## config.mk

```make
export PLATFORM = ihp-sg13g2
export DESIGN_NAME = mult_sched
export DESIGN_NICKNAME = d
export VERILOG_FILES = /design/src/rtl/mult_sched_pkg.sv /design/src/rtl/rr_arbiter.sv /design/src/rtl/mult_sched.sv
export SDC_FILE = /design/constraint.sdc
export NUM_CORES = 1
export LEC_CHECK = 0
export BUFFER_PORTS_ARGS = -buffer_cell sg13g2_buf_4
export CORE_ASPECT_RATIO = 0.5
export CORE_MARGIN = 20
export CORE_UTILIZATION = 45
export CTS_CLUSTER_DIAMETER = 200
export DETAILED_ROUTE_END_ITERATION = 8
export HOLD_SLACK_MARGIN = 0.08
export PLACE_DENSITY_LB_ADDON = 0.12
export SLEW_MARGIN = 20
export SYNTH_ARGS = -nofsm -noshare
export SYNTH_HDL_FRONTEND = slang
export SYNTH_SLANG_ARGS = --single-unit
export TNS_END_PERCENT = 30
```

## constraint.sdc

```tcl
create_clock -name i_clk -period 2.57 [get_ports i_clk]
set_input_delay 0.257 -clock i_clk [delete_from_list [all_inputs] [get_ports i_clk]]
set_output_delay 0.257 -clock i_clk [all_outputs]
set_load 0.05 [all_outputs]
```

## src/rtl/mult_sched_pkg.sv

```systemverilog
// Shared types and defaults for the multiplier scheduler.
// Holds the FSM state encoding and the default watchdog limit.
package mult_sched_pkg;

  typedef enum logic [1:0] {
    IDLE,
    ISSUE,
    WAIT,
    RESP
  } sched_state_e;

  function automatic int timeout_for(input int dw);
    return 2 * dw + 4;
  endfunction

  localparam int DEF_DW      = 8;
  localparam int DEF_TIMEOUT = timeout_for(DEF_DW);

endpackage

```

## src/rtl/rr_arbiter.sv

```systemverilog
// Rotating-priority pick: first valid bit at or above ptr,
// wrapping, reported as one-hot grant plus index.
module rr_arbiter #(
  parameter int NREQ = 4,
  parameter int IDW  = $clog2(NREQ)
) (
  input  logic [NREQ-1:0] valid,
  input  logic [IDW-1:0]  ptr,
  output logic [NREQ-1:0] grant,
  output logic [IDW-1:0]  idx,
  output logic            any
);

  int          pos;
  logic [IDW-1:0] k;

  always_comb begin
    grant = '0;
    idx   = '0;
    any   = 1'b0;
    pos   = 0;
    k     = '0;
    for (int i = 0; i < NREQ; i++) begin
      pos = int'(ptr) + i;
      if (pos >= NREQ) pos = pos - NREQ;
      k = IDW'(pos);
      if (!any && valid[k]) begin
        any      = 1'b1;
        idx      = k;
        grant[k] = 1'b1;
      end
    end
  end

endmodule

```

## src/rtl/mult_sched.sv

```systemverilog
// Round-robin front end for one shared shift-add multiplier:
// accept, start, wait for stop or watchdog, return tagged result.
module mult_sched
  import mult_sched_pkg::*;
#(
  parameter int DW      = DEF_DW,
  parameter int D2W     = DW * 2,
  parameter int NREQ    = 4,
  parameter int IDW     = $clog2(NREQ),
  parameter int TIMEOUT = DEF_TIMEOUT
) (
  input  logic               i_clk,
  input  logic               i_rst,
  input  logic [NREQ-1:0]    i_req_valid,
  input  logic [NREQ*DW-1:0] i_req_mltnd,
  input  logic [NREQ*DW-1:0] i_req_mlter,
  output logic [NREQ-1:0]    o_req_ready,
  output logic               o_mul_start,
  output logic [DW-1:0]      o_mul_mltnd,
  output logic [DW-1:0]      o_mul_mlter,
  input  logic [D2W:0]       i_mul_product,
  input  logic               i_mul_stop,
  output logic               o_rsp_valid,
  output logic [IDW-1:0]     o_rsp_id,
  output logic [D2W:0]       o_rsp_product,
  output logic               o_rsp_err,
  input  logic               i_rsp_ready
);

  localparam int TW = $clog2(TIMEOUT + 1);

  sched_state_e   state, state_nx;
  logic [IDW-1:0] ptr;
  logic [IDW-1:0] gnt_idx;
  logic [NREQ-1:0] gnt;
  logic           any_vld;
  logic [TW-1:0]  timer;
  logic           tmo_hit;

  rr_arbiter #(
    .NREQ (NREQ),
    .IDW  (IDW)
  ) u_arb (
    .valid (i_req_valid),
    .ptr   (ptr),
    .grant (gnt),
    .idx   (gnt_idx),
    .any   (any_vld)
  );

  // timer counts cycles since the start pulse (0 in ISSUE)
  assign tmo_hit = (timer == TW'(TIMEOUT - 1));

  always_comb begin
    state_nx = state;
    unique case (state)
      IDLE:    if (any_vld) state_nx = ISSUE;
      ISSUE:   state_nx = WAIT;
      WAIT:    if (i_mul_stop || tmo_hit) state_nx = RESP;
      RESP:    if (i_rsp_ready) state_nx = IDLE;
      default: state_nx = IDLE;
    endcase
  end

  always_ff @(posedge i_clk or negedge i_rst) begin
    if (!i_rst) begin
      state         <= IDLE;
      ptr           <= '0;
      timer         <= '0;
      o_req_ready   <= '0;
      o_mul_start   <= 1'b0;
      o_mul_mltnd   <= '0;
      o_mul_mlter   <= '0;
      o_rsp_valid   <= 1'b0;
      o_rsp_id      <= '0;
      o_rsp_product <= '0;
      o_rsp_err     <= 1'b0;
    end else begin
      state       <= state_nx;
      o_req_ready <= '0;
      o_mul_start <= 1'b0;
      unique case (state)
        IDLE: begin
          if (any_vld) begin
            o_req_ready <= gnt;
            o_mul_start <= 1'b1;
            o_mul_mltnd <= i_req_mltnd[gnt_idx*DW +: DW];
            o_mul_mlter <= i_req_mlter[gnt_idx*DW +: DW];
            o_rsp_id    <= gnt_idx;
            timer       <= '0;
            ptr <= (gnt_idx == IDW'(NREQ - 1)) ?
                   '0 : gnt_idx + IDW'(1);
          end
        end
        ISSUE: timer <= timer + TW'(1);
        WAIT: begin
          timer <= timer + TW'(1);
          if (i_mul_stop) begin
            o_rsp_product <= i_mul_product;
            o_rsp_err     <= 1'b0;
            o_rsp_valid   <= 1'b1;
          end else if (tmo_hit) begin
            o_rsp_product <= '0;
            o_rsp_err     <= 1'b1;
            o_rsp_valid   <= 1'b1;
          end
        end
        RESP: if (i_rsp_ready) o_rsp_valid <= 1'b0;
        default: ;
      endcase
    end
  end

endmodule
```

==> impl_metrics.toml, run 1 <==
[outcome]
status = "completed"

[yosys]
ys_warn_count = 1
syn-cell-area_um2 = 5046
synth_area_leader_cell = "dfrbpq_1"
ys_seq_elements = 51
syn_area_per_cell_um2 = 18.42
synth_nets = 363
synthDistinctLibCells = 31
synth_area_leaders = "dfrbpq_1, mux2_1, a22oi_1, nand2_1, buf_16"
yosysSeqAreaShare_pct = 49.53
synthFlopType = "dfrbpq_1"
yosysTopAreaCellShare_pct = 49.53
synth_cells = 274

[job]
cap_viol_max_count = 0

[route]
postRouteAntennaNets = 0
vias = 2399
avgViaCountPerCell = 5.579
firstDrtPassIters = 4
drt_iter0_markers = 106
detail_route.wl_per_cell_um = 26.40
wirelength_um = 11350
drc = 0

[clock_network]
clock-sinks = 51
root_buffer = "buf_8"
ctsHoldBuffers = 0
cts.htree.levels = 3
cts_setup_buffers = 0
cts_tree = "built"
clkLatencyLatePin_ns = 0.17
numCtsBuffers = 9
cts.clk_slew.worst_paths_ns = 0.03
clk_path_buf_depth = 2
ctsResizeCount = 0

[sta]
maxSlewHeadroom_pct = 86.80
rsz0062_at_grt = "false"
hold_viol_final = 0
finalCritPeriodShare_pct = 62.28
tightest_slew_ns = 0.3310
fin_crit_ns = 1.601
drv_fanout = 0
clock-skew-final_ns = 0.002979
tns_ns = 0
setup_viol = 0
maxSlewViolCount = 0
fmax_mhz = 624.8

[cells_and_area]
area_growth_pct = 38.62
drive_gt1_share_pct = 35.12
layout_commonest_cell = "buf_4"
final_area_um2 = 6995
antenna_cells = 0
mostFrequentLayoutCells = "buf_4, dfrbpq_1, nand2_1"
finalNetCount = 516

[grt]
grtUsageTotal_pct = 7.188
grt_max_degree = 9
grt.overflow.total = 0
grt_pass1_vias = 2703
grt_pass1_wl_um = 17660
antenna_found_initial = 0

[pwr]
p_per_area_nw_per_um2 = 538.6
p_sw_mw = 1.268
p_comb_share_pct = 43.1
clockPowerShare_pct = 12.2
p_seq_share_pct = 44.7
p_int_mw = 2.500
p_leak_nw = 293.3
swShare_pct = 33.64
peakVddDrop_mv = 4.883

[worst_setup_path]
cp_slowest_stage_delay_ns = 0.23
crit_top_cell = "buf_1"
cp_data_required_time_ns = 2.63
path_cells = "buf_1 > or2_2 > o21ai_1 > a221oi_1 > and2_1 > buf_1 > buf_1 > a22oi_1 > nand2_1"
crit_type = "reg2reg"
critPathMaxFanout = 8
slowest_stage = "and2_1"
startpoint_type = "flip-flop"
cp.arrival_ns = 1.66
critical_path.endpoint_type = "flip-flop"
worst_r2r_path_depth = 9
cp.buffers_inverters = 3
cp.depth = 9
path_delay_family = "buffers and inverters"

[floorplan]
n_tap_cell = 0
start_util_pct = 47.06
die_w_um = 189.8
io_pins = 131
rows = 19
die-area_um2 = 21800
die_y_um = 114.9
coreArea_um2 = 10720

[min_path]
holdPathStages = 3
holdCritPathClass = "in2reg"

[placed_design]
portBuffers = 130
routabilityCongestion = 0.5949
dpl_cell_area_um2 = 6755
detailed_place_hpwl_um = 9539
-- layout make-up --
cell class	count	area [µm²]
fill	525	3727
timing repair buffer	161	2114
multi-input combinational	175	1985
sequential	51	2498
inverter	29	157.9
clock buffer	9	212.3
clock inverter	5	27.22
-- routing by layer --
| metal | vias to the layer above | global-route usage [%] | routed length, µm |
|---|---|---|---|
| Metal2 | 1045 | 18.33 | 6245 |
| Metal4 | 0 | 0 | 128 |
| Metal5 | - | 0 | 0 |
| Metal3 | 46 | 11.44 | 4976 |
| Metal1 | 1308 | - | - |
-- cells in the mapped netlist, types with 3 or more instances --
cell and number:
dfrbpq_1 51, nand2_1 39, a22oi_1 36, inv_1 29, mux2_1 28, o21ai_1 12
a21oi_1 10, a221oi_1 10, buf_8 6, nand2b_1 6, buf_2 5, mux2_2 5
nor2_1 5, buf_16 4, nor2b_1 4, and2_1 3, buf_1 3, or2_1 3
-- registers in the layout, indices dropped and copies added, names as in the netlist --
| signal | cells |
|---|---|
| o_mul_mlter | 8 |
| o_mul_mltnd | 8 |
| o_mul_start | 1 |
| o_req_ready | 4 |
| o_rsp_err | 1 |
| o_rsp_id | 2 |
| o_rsp_product | 17 |
| o_rsp_valid | 1 |
| ptr | 2 |
| state | 2 |
| timer | 5 |
-- tightest hold or removal path, delay by kind of cell --
| kind | cells | cell delay, ns |
|---|---|---|
| AO/OA/AOI/OAI | 1 | 0.03 |
| buffers and inverters | 1 | 0.07 |
| AND/OR/NAND/NOR | 1 | 0.04 |
-- cell families after synthesis --
| family | after synthesis | share of synthesized area, % |
|---|---|---|
| flops | 51 | 49.53 |
| mux | 33 | 12.05 |
| simple gates | 72 | 12.16 |
| xor+xnor | 1 | 0.2877 |
| buf+inv | 48 | 11.15 |
| compound gates | 69 | 14.83 |
-- stage by stage --
step / instances / hold WS [ns] / setup slack (ns) / utilization (%) / total power, mW
floorplan: 274 / 0.3180 / 1.396 / - / 2.870
global placement: 416 / 0.2878 / 0.9234 / 63.01 / 3.292
detailed placement: 416 / 0.2849 / 0.8814 / 63.01 / 3.331
CTS: 430 / 0.2439 / 0.9686 / 65.24 / 3.798
global route: 430 / 0.2463 / 0.8114 / 65.24 / 3.951
finish: 430 / 0.2536 / 0.9694 / 65.24 / 3.767
-- power by group through the flow --
stage	Clock [mW]	Sequential (mW)	Combinational, mW
floorplan	0	2.11	0.761
global placement	0	1.69	1.60
detailed placement	0	1.69	1.64
CTS	0.470	1.69	1.64
global route	0.500	1.71	1.74
finish	0.461	1.68	1.62
-- path summary, 6_finish.rpt --
path                                startpoint              to  slack [ns]
worst max-delay path                    ptr[1]  o_mul_mlter[4]        0.97
worst min-delay path            i_req_valid[0]  o_req_ready[0]        0.25
worst max register to register          ptr[1]  o_mul_mlter[4]        0.97
worst min register to register       o_rsp_err       o_rsp_err        0.29
max in group asynchronous                i_rst  o_mul_mlter[5]        1.56
min in group asynchronous                i_rst       o_rsp_err        0.27
Power figures use the tool's default switching activity.
==> run 2, diff against run 1 <==
Settings changed: ABC_AREA from default to 1.
Clock period 2.57 ns to 1.7 ns, I/O delays scaled along.
==> impl_metrics.toml, run 2 <==
[pwr]
p_leak_nw = 262.5
p_comb_share_pct = 53.2
clockPowerShare_pct = 10.0
p_per_area_nw_per_um2 = 896.9
p_seq_share_pct = 36.8
peakVddDrop_mv = 36.37
p_int_mw = 4.194
swShare_pct = 39.54
power_mw = 6.938
p_sw_mw = 2.743

[sta]
fin_crit_ns = 1.549
rsz0062_at_grt = "false"
drv_fanout = 0
fmax_mhz = 645.4
tightest_slew_ns = 0.2598
setup_viol = 0
tns_ns = 0
maxSlewHeadroom_pct = 89.64
hold_viol_final = 0
finalCritPeriodShare_pct = 91.15
clock-skew-final_ns = 0.002725
maxSlewViolCount = 0

[yosys]
synth_area_leader_cell = "dfrbpq_1"
yosysMostFrequentCell = "nand2_1"
syn_area_per_cell_um2 = 13.14
synth_nets = 500
synthTopCellsByCount = "nand2_1, inv_1, nand3_1"
yosysSeqAreaShare_pct = 46.27
synthFlopType = "dfrbpq_1"
synth_area_leaders = "dfrbpq_1, nand2_1, nand3_1, inv_1, nand2b_1"
ys_seq_elements = 51
yosysTopAreaCellShare_pct = 46.27
syn-cell-area_um2 = 5400
synth_cells = 411
ys_warn_count = 1
synthDistinctLibCells = 23

[placed_design]
portBuffers = 130
routabilityCongestion = 0.6092
detailed_place_hpwl_um = 10960

[floorplan]
die_w_um = 194.9
rows = 19
n_tap_cell = 0
start_util_pct = 48.64
coreArea_um2 = 11100
die_y_um = 117.5
io_pins = 131
die-area_um2 = 22890

[route]
wirelength_metal2_um = 6214
avgViaCountPerCell = 5.149
dr_wl_metal3_um = 6642
vias = 2997
drc = 0
dr_wl_metal4_um = 108
drt_iter0_markers = 103
postRouteAntennaNets = 0
detail_route.wl_per_cell_um = 22.28
firstDrtPassIters = 4
wirelength_um = 12970

[clock_network]
cts.clk_slew.worst_paths_ns = 0.03
numCtsBuffers = 9
cts_tree = "built"
clk_path_buf_depth = 2
clkLatencyLatePin_ns = 0.17
clock-sinks = 51
root_buffer = "buf_8"
cts.htree.levels = 3

[cells_and_area]
top_regs = "o_rsp_product: 17 flops, o_mul_mlter: 8 flops, o_mul_mltnd: 8 flops"
antenna_cells = 0
finalNetCount = 668
largest_reg_flops = 17
largest-register = "o_rsp_product"
drive_gt1_share_pct = 27.84
area_growth_pct = 43.25
layout_commonest_cell = "buf_4"
mostFrequentLayoutCells = "buf_4, nand2_1, inv_1"
fillCellCount = 597

[outcome]
status = "completed"

[grt]
grt.overflow.total = 0
grt_max_degree = 9
grt_pass1_vias = 3282
grt_pass1_wl_um = 20890
grtUsageTotal_pct = 7.840
antenna_found_initial = 0

[worst_setup_path]
critical_path.endpoint_type = "flip-flop"
critPathMaxFanout = 8
cp.arrival_ns = 1.61
crit_type = "reg2reg"
cp_data_required_time_ns = 1.76
startpoint_type = "flip-flop"

[job]
cap_viol_max_count = 0

[min_path]
holdCritPathClass = "in2reg"
run 2: logic make-up (layout without fill, tap and decap cells):
group                     Yosys count  count (layout)  share of synthesized area [%]
AOI/OAI and AO/OA                  34              34                          5.947
DFF                                51              51                          46.27
and+or+nand+nor                   244             244                          37.80
xor gates and xnor gates            2               2                         0.5376
buffers and inverters              80             251                          9.442
run 2: cell type report:
cell class,count,area (µm²),area share (%)
sequential,51,2500,32.32
multi-input combinational,280,2402,31.06
timing repair buffer,172,2235,28.90
inverter,65,357.4,4.621
clock buffer,9,212.3,2.745
clock inverter,5,27.22,0.3519
run 2: timing repair:
item,in CTS,in global routing
setup buffers,0,1
endpoints found under the setup margin,0,19
hold buffers,0,0
resized for setup,0,10
run 2: power groups by stage:
stage | clock network, mW | logic (mW) | registers (mW)
after floorplan | 0 | 1.80 | 3.16
after global placement | 0 | 3.60 | 2.56
after detailed placement | 0 | 3.65 | 2.56
after CTS | 0.712 | 3.65 | 2.55
after global routing | 0.751 | 4.09 | 2.58
final | 0.696 | 3.69 | 2.55
run 2: worst max-delay path, stage by stage (launching register included):
cell	delay (ns)
dfrbpq_2	0.22
buf_4	0.13
xor2_1	0.13
nand2_1	0.10
nand3_1	0.07
buf_1	0.10
nor3_1	0.05
nor2_2	0.15
inv_2	0.06
nor2_2	0.17
buf_1	0.13
nand3_1	0.07
nand3_1	0.05
run 2: layer usage:
layer | track usage [%] | vias up | share of wire [%]
Metal3 | 14.41 | 33 | 51
Metal2 | 17.24 | 1301 | 48
Metal4 | 0 | 0 | 0.83
Metal5 | 0 | - | 0
Metal1 | - | 1663 | -
run 2: path summary, 6_finish.rpt:
check                                  from          endpoint  slack [ns]  cells after the start
min in group asynchronous             i_rst         o_rsp_err        0.20                      1
hold reg to reg                    timer[4]          timer[4]        0.29                      1
max in group asynchronous             i_rst    o_mul_mlter[2]        1.02                      3
setup reg to reg                     ptr[0]    o_mul_mlter[0]        0.15                     12
hold / removal             i_mul_product[9]  o_rsp_product[9]        0.17                      3
setup / recovery                     ptr[0]    o_mul_mlter[0]        0.15                     12
run 2: per-stage QoR:
| step | hold slack [ns] | area, µm² | util (%) | worst slack [ns] | std cells |
|---|---|---|---|---|---|
| after global routing | 0.1579 | 7735 | 69.68 | 0.01473 | 582 |
| after global placement | 0.2792 | 7455 | 67.16 | 0.1210 | 567 |
| after floorplan | 0.2644 | 5400 | - | 0.4091 | 411 |
| after CTS | 0.1618 | 7695 | 69.32 | 0.02738 | 581 |
| final | 0.1696 | 7735 | 69.68 | 0.1505 | 582 |
| after detailed placement | 0.2826 | 7455 | 67.16 | 0.02540 | 567 |
==> run 3, diff against run 2 <==
Settings changed: CORE_UTILIZATION 45 to 30.
==> impl_metrics.toml, run 3 (synthesized netlist as in run 2, its figures left out) <==
[placed_design]
detailed_place_hpwl_um = 11450
dp_cells = 566
portBuffers = 130
routabilityCongestion = 0.5263

[sta]
fin_crit_ns = 1.574
fmax_mhz = 635.4
finalCritPeriodShare_pct = 92.57
drv_fanout = 0
tightest_slew_ns = 0.2415
clock-skew-final_ns = 0.003756
hold_viol_final = 0
maxSlewHeadroom_pct = 90.37
setup_viol = 0
maxSlewViolCount = 0
tns_ns = 0

[route]
drt_iter0_markers = 138
vias = 2956
wirelength_metal2_um = 7453
wirelength_um = 13630
dr_wl_metal3_um = 6125
postRouteAntennaNets = 0
firstDrtPassIters = 4
detail_route.wl_per_cell_um = 23.35
avgViaCountPerCell = 5.062
drc = 0
dr_wl_metal4_um = 55

[cells_and_area]
fillCellCount = 1063
antenna_cells = 0
largest-register = "o_rsp_product"
finalNetCount = 670
top_regs = "o_rsp_product: 17 flops, o_mul_mlter: 8 flops, o_mul_mltnd: 8 flops"
largest_reg_flops = 17
area_growth_pct = 43.68
finalNonFillerCells = 584
regArea_um2 = 2500
mostFrequentLayoutCells = "buf_4, nand2_1, inv_1"
multi_input_comb_area_um2 = 2399
layout_commonest_cell = "buf_4"
drive_gt1_share_pct = 27.91

[floorplan]
coreArea_um2 = 17160
die_w_um = 229.7
die-area_um2 = 30980
die_y_um = 134.9
io_pins = 131
rows = 24
start_util_pct = 31.47
n_tap_cell = 0

[clock_network]
clk_path_buf_depth = 2
root_buffer = "buf_8"
cts.clk_slew.worst_paths_ns = 0.03
ctsHoldBuffers = 0
cts_tree = "built"
clkLatencyLatePin_ns = 0.18
numCtsBuffers = 9
cts.htree.levels = 3
clock-sinks = 51

[job]
cap_viol_max_count = 0

[outcome]
status = "completed"

[pwr]
power_mw = 6.984
peakVddDrop_mv = 12.16
swShare_pct = 39.48
p_leak_nw = 639.3
p_per_area_nw_per_um2 = 900.1
p_seq_share_pct = 36.6
p_int_mw = 4.226
p_sw_mw = 2.757
clockPowerShare_pct = 10.0
p_comb_share_pct = 53.4

[min_path]
min-delay-start = "i_mul_product[4]"
holdCritPathClass = "in2reg"

[grt]
grt.overflow.total = 0
grtUsageTotal_pct = 6.016
grt_pass1_vias = 3313
antenna_found_initial = 0
grt_max_degree = 9
grt_pass1_wl_um = 21200

[worst_setup_path]
startpoint_type = "flip-flop"
cp_data_required_time_ns = 1.76
startpoint = "ptr[0]"
critPathMaxFanout = 8
crit_type = "reg2reg"
reg2reg_from = "ptr[0]"
critical_path.endpoint_type = "flip-flop"
reg2reg_setup_slack_ns = 0.13
cp.arrival_ns = 1.63
## run 3: changes by cell type in the layout (fill, tap and decap cells not counted)
cell and delta:
buf_1 +1, buf_2 -1, nor2_2 +1, nor3_1 +1, nor3_2 -1, buf_4 +2
nor2_1 -1
## run 3: critical path, cell delays in order (launching register included)
cell and delay, ns:
dfrbpq_2 0.22, buf_4 0.12, xor2_1 0.12, nand2_1 0.09, nand2_1 0.08, nand2_1 0.10
nand2_1 0.06, nand2_2 0.06, nand2_2 0.07, buf_4 0.12, buf_4 0.09, buf_2 0.11
nor2_1 0.05, nand3b_1 0.11, nand3_1 0.05
## run 3: what timing repair did
item,4_1_cts,5_1_grt
gates resized for setup,2,8
setup endpoints to repair,4,14
setup buffers,0,4
gates cloned,0,0
pin swaps,1,0
hold endpoints to repair,0,0
## run 3: metal layers
layer / part of all wire (%) / track usage, %
Metal4: 0.40 / 0
Metal3: 45 / 10.07
Metal2: 55 / 14.50
Metal5: 0 / 0
## run 3: worst paths after layout
path | end | cells after the start
min reg2reg | o_rsp_product[16] | 2
min | o_rsp_product[4] | 3
min in group asynchronous | o_rsp_err | 1
max in group asynchronous | o_rsp_product[8] | 3
max reg2reg | o_mul_mlter[6] | 14
max | o_mul_mlter[6] | 14
## run 3: area by class of cell
type                            instances  share of cell area (%)
Timing Repair Buffer                  174                   29.16
Sequential cell                        51                   32.23
Clock inverter                          5                  0.3508
Clock buffer                            9                   2.736
Multi-Input combinational cell        280                   30.92
Inverter                               65                   4.607
## run 3: power groups by stage
stage | registers (mW) | clock network (mW) | logic [mW]
after floorplan | 3.16 | 0 | 1.80
after global placement | 2.57 | 0 | 3.65
after detailed placement | 2.57 | 0 | 3.67
after CTS | 2.56 | 0.720 | 3.68
after global routing | 2.60 | 0.763 | 4.14
final | 2.56 | 0.699 | 3.73
## run 3: through the flow
step / setup WS, ns / hold slack (ns) / util (%) / area, µm²
final: 0.1263 / 0.1648 / 45.22 / 7758
after global routing: -0.01173 / 0.1494 / 45.22 / 7758
after CTS: 0.05066 / 0.1495 / 44.86 / 7697
after detailed placement: -0.03726 / 0.2823 / 43.44 / 7454
after global placement: 0.09719 / 0.2817 / 43.36 / 7439
after floorplan: 0.4091 / 0.2644 / - / 5400
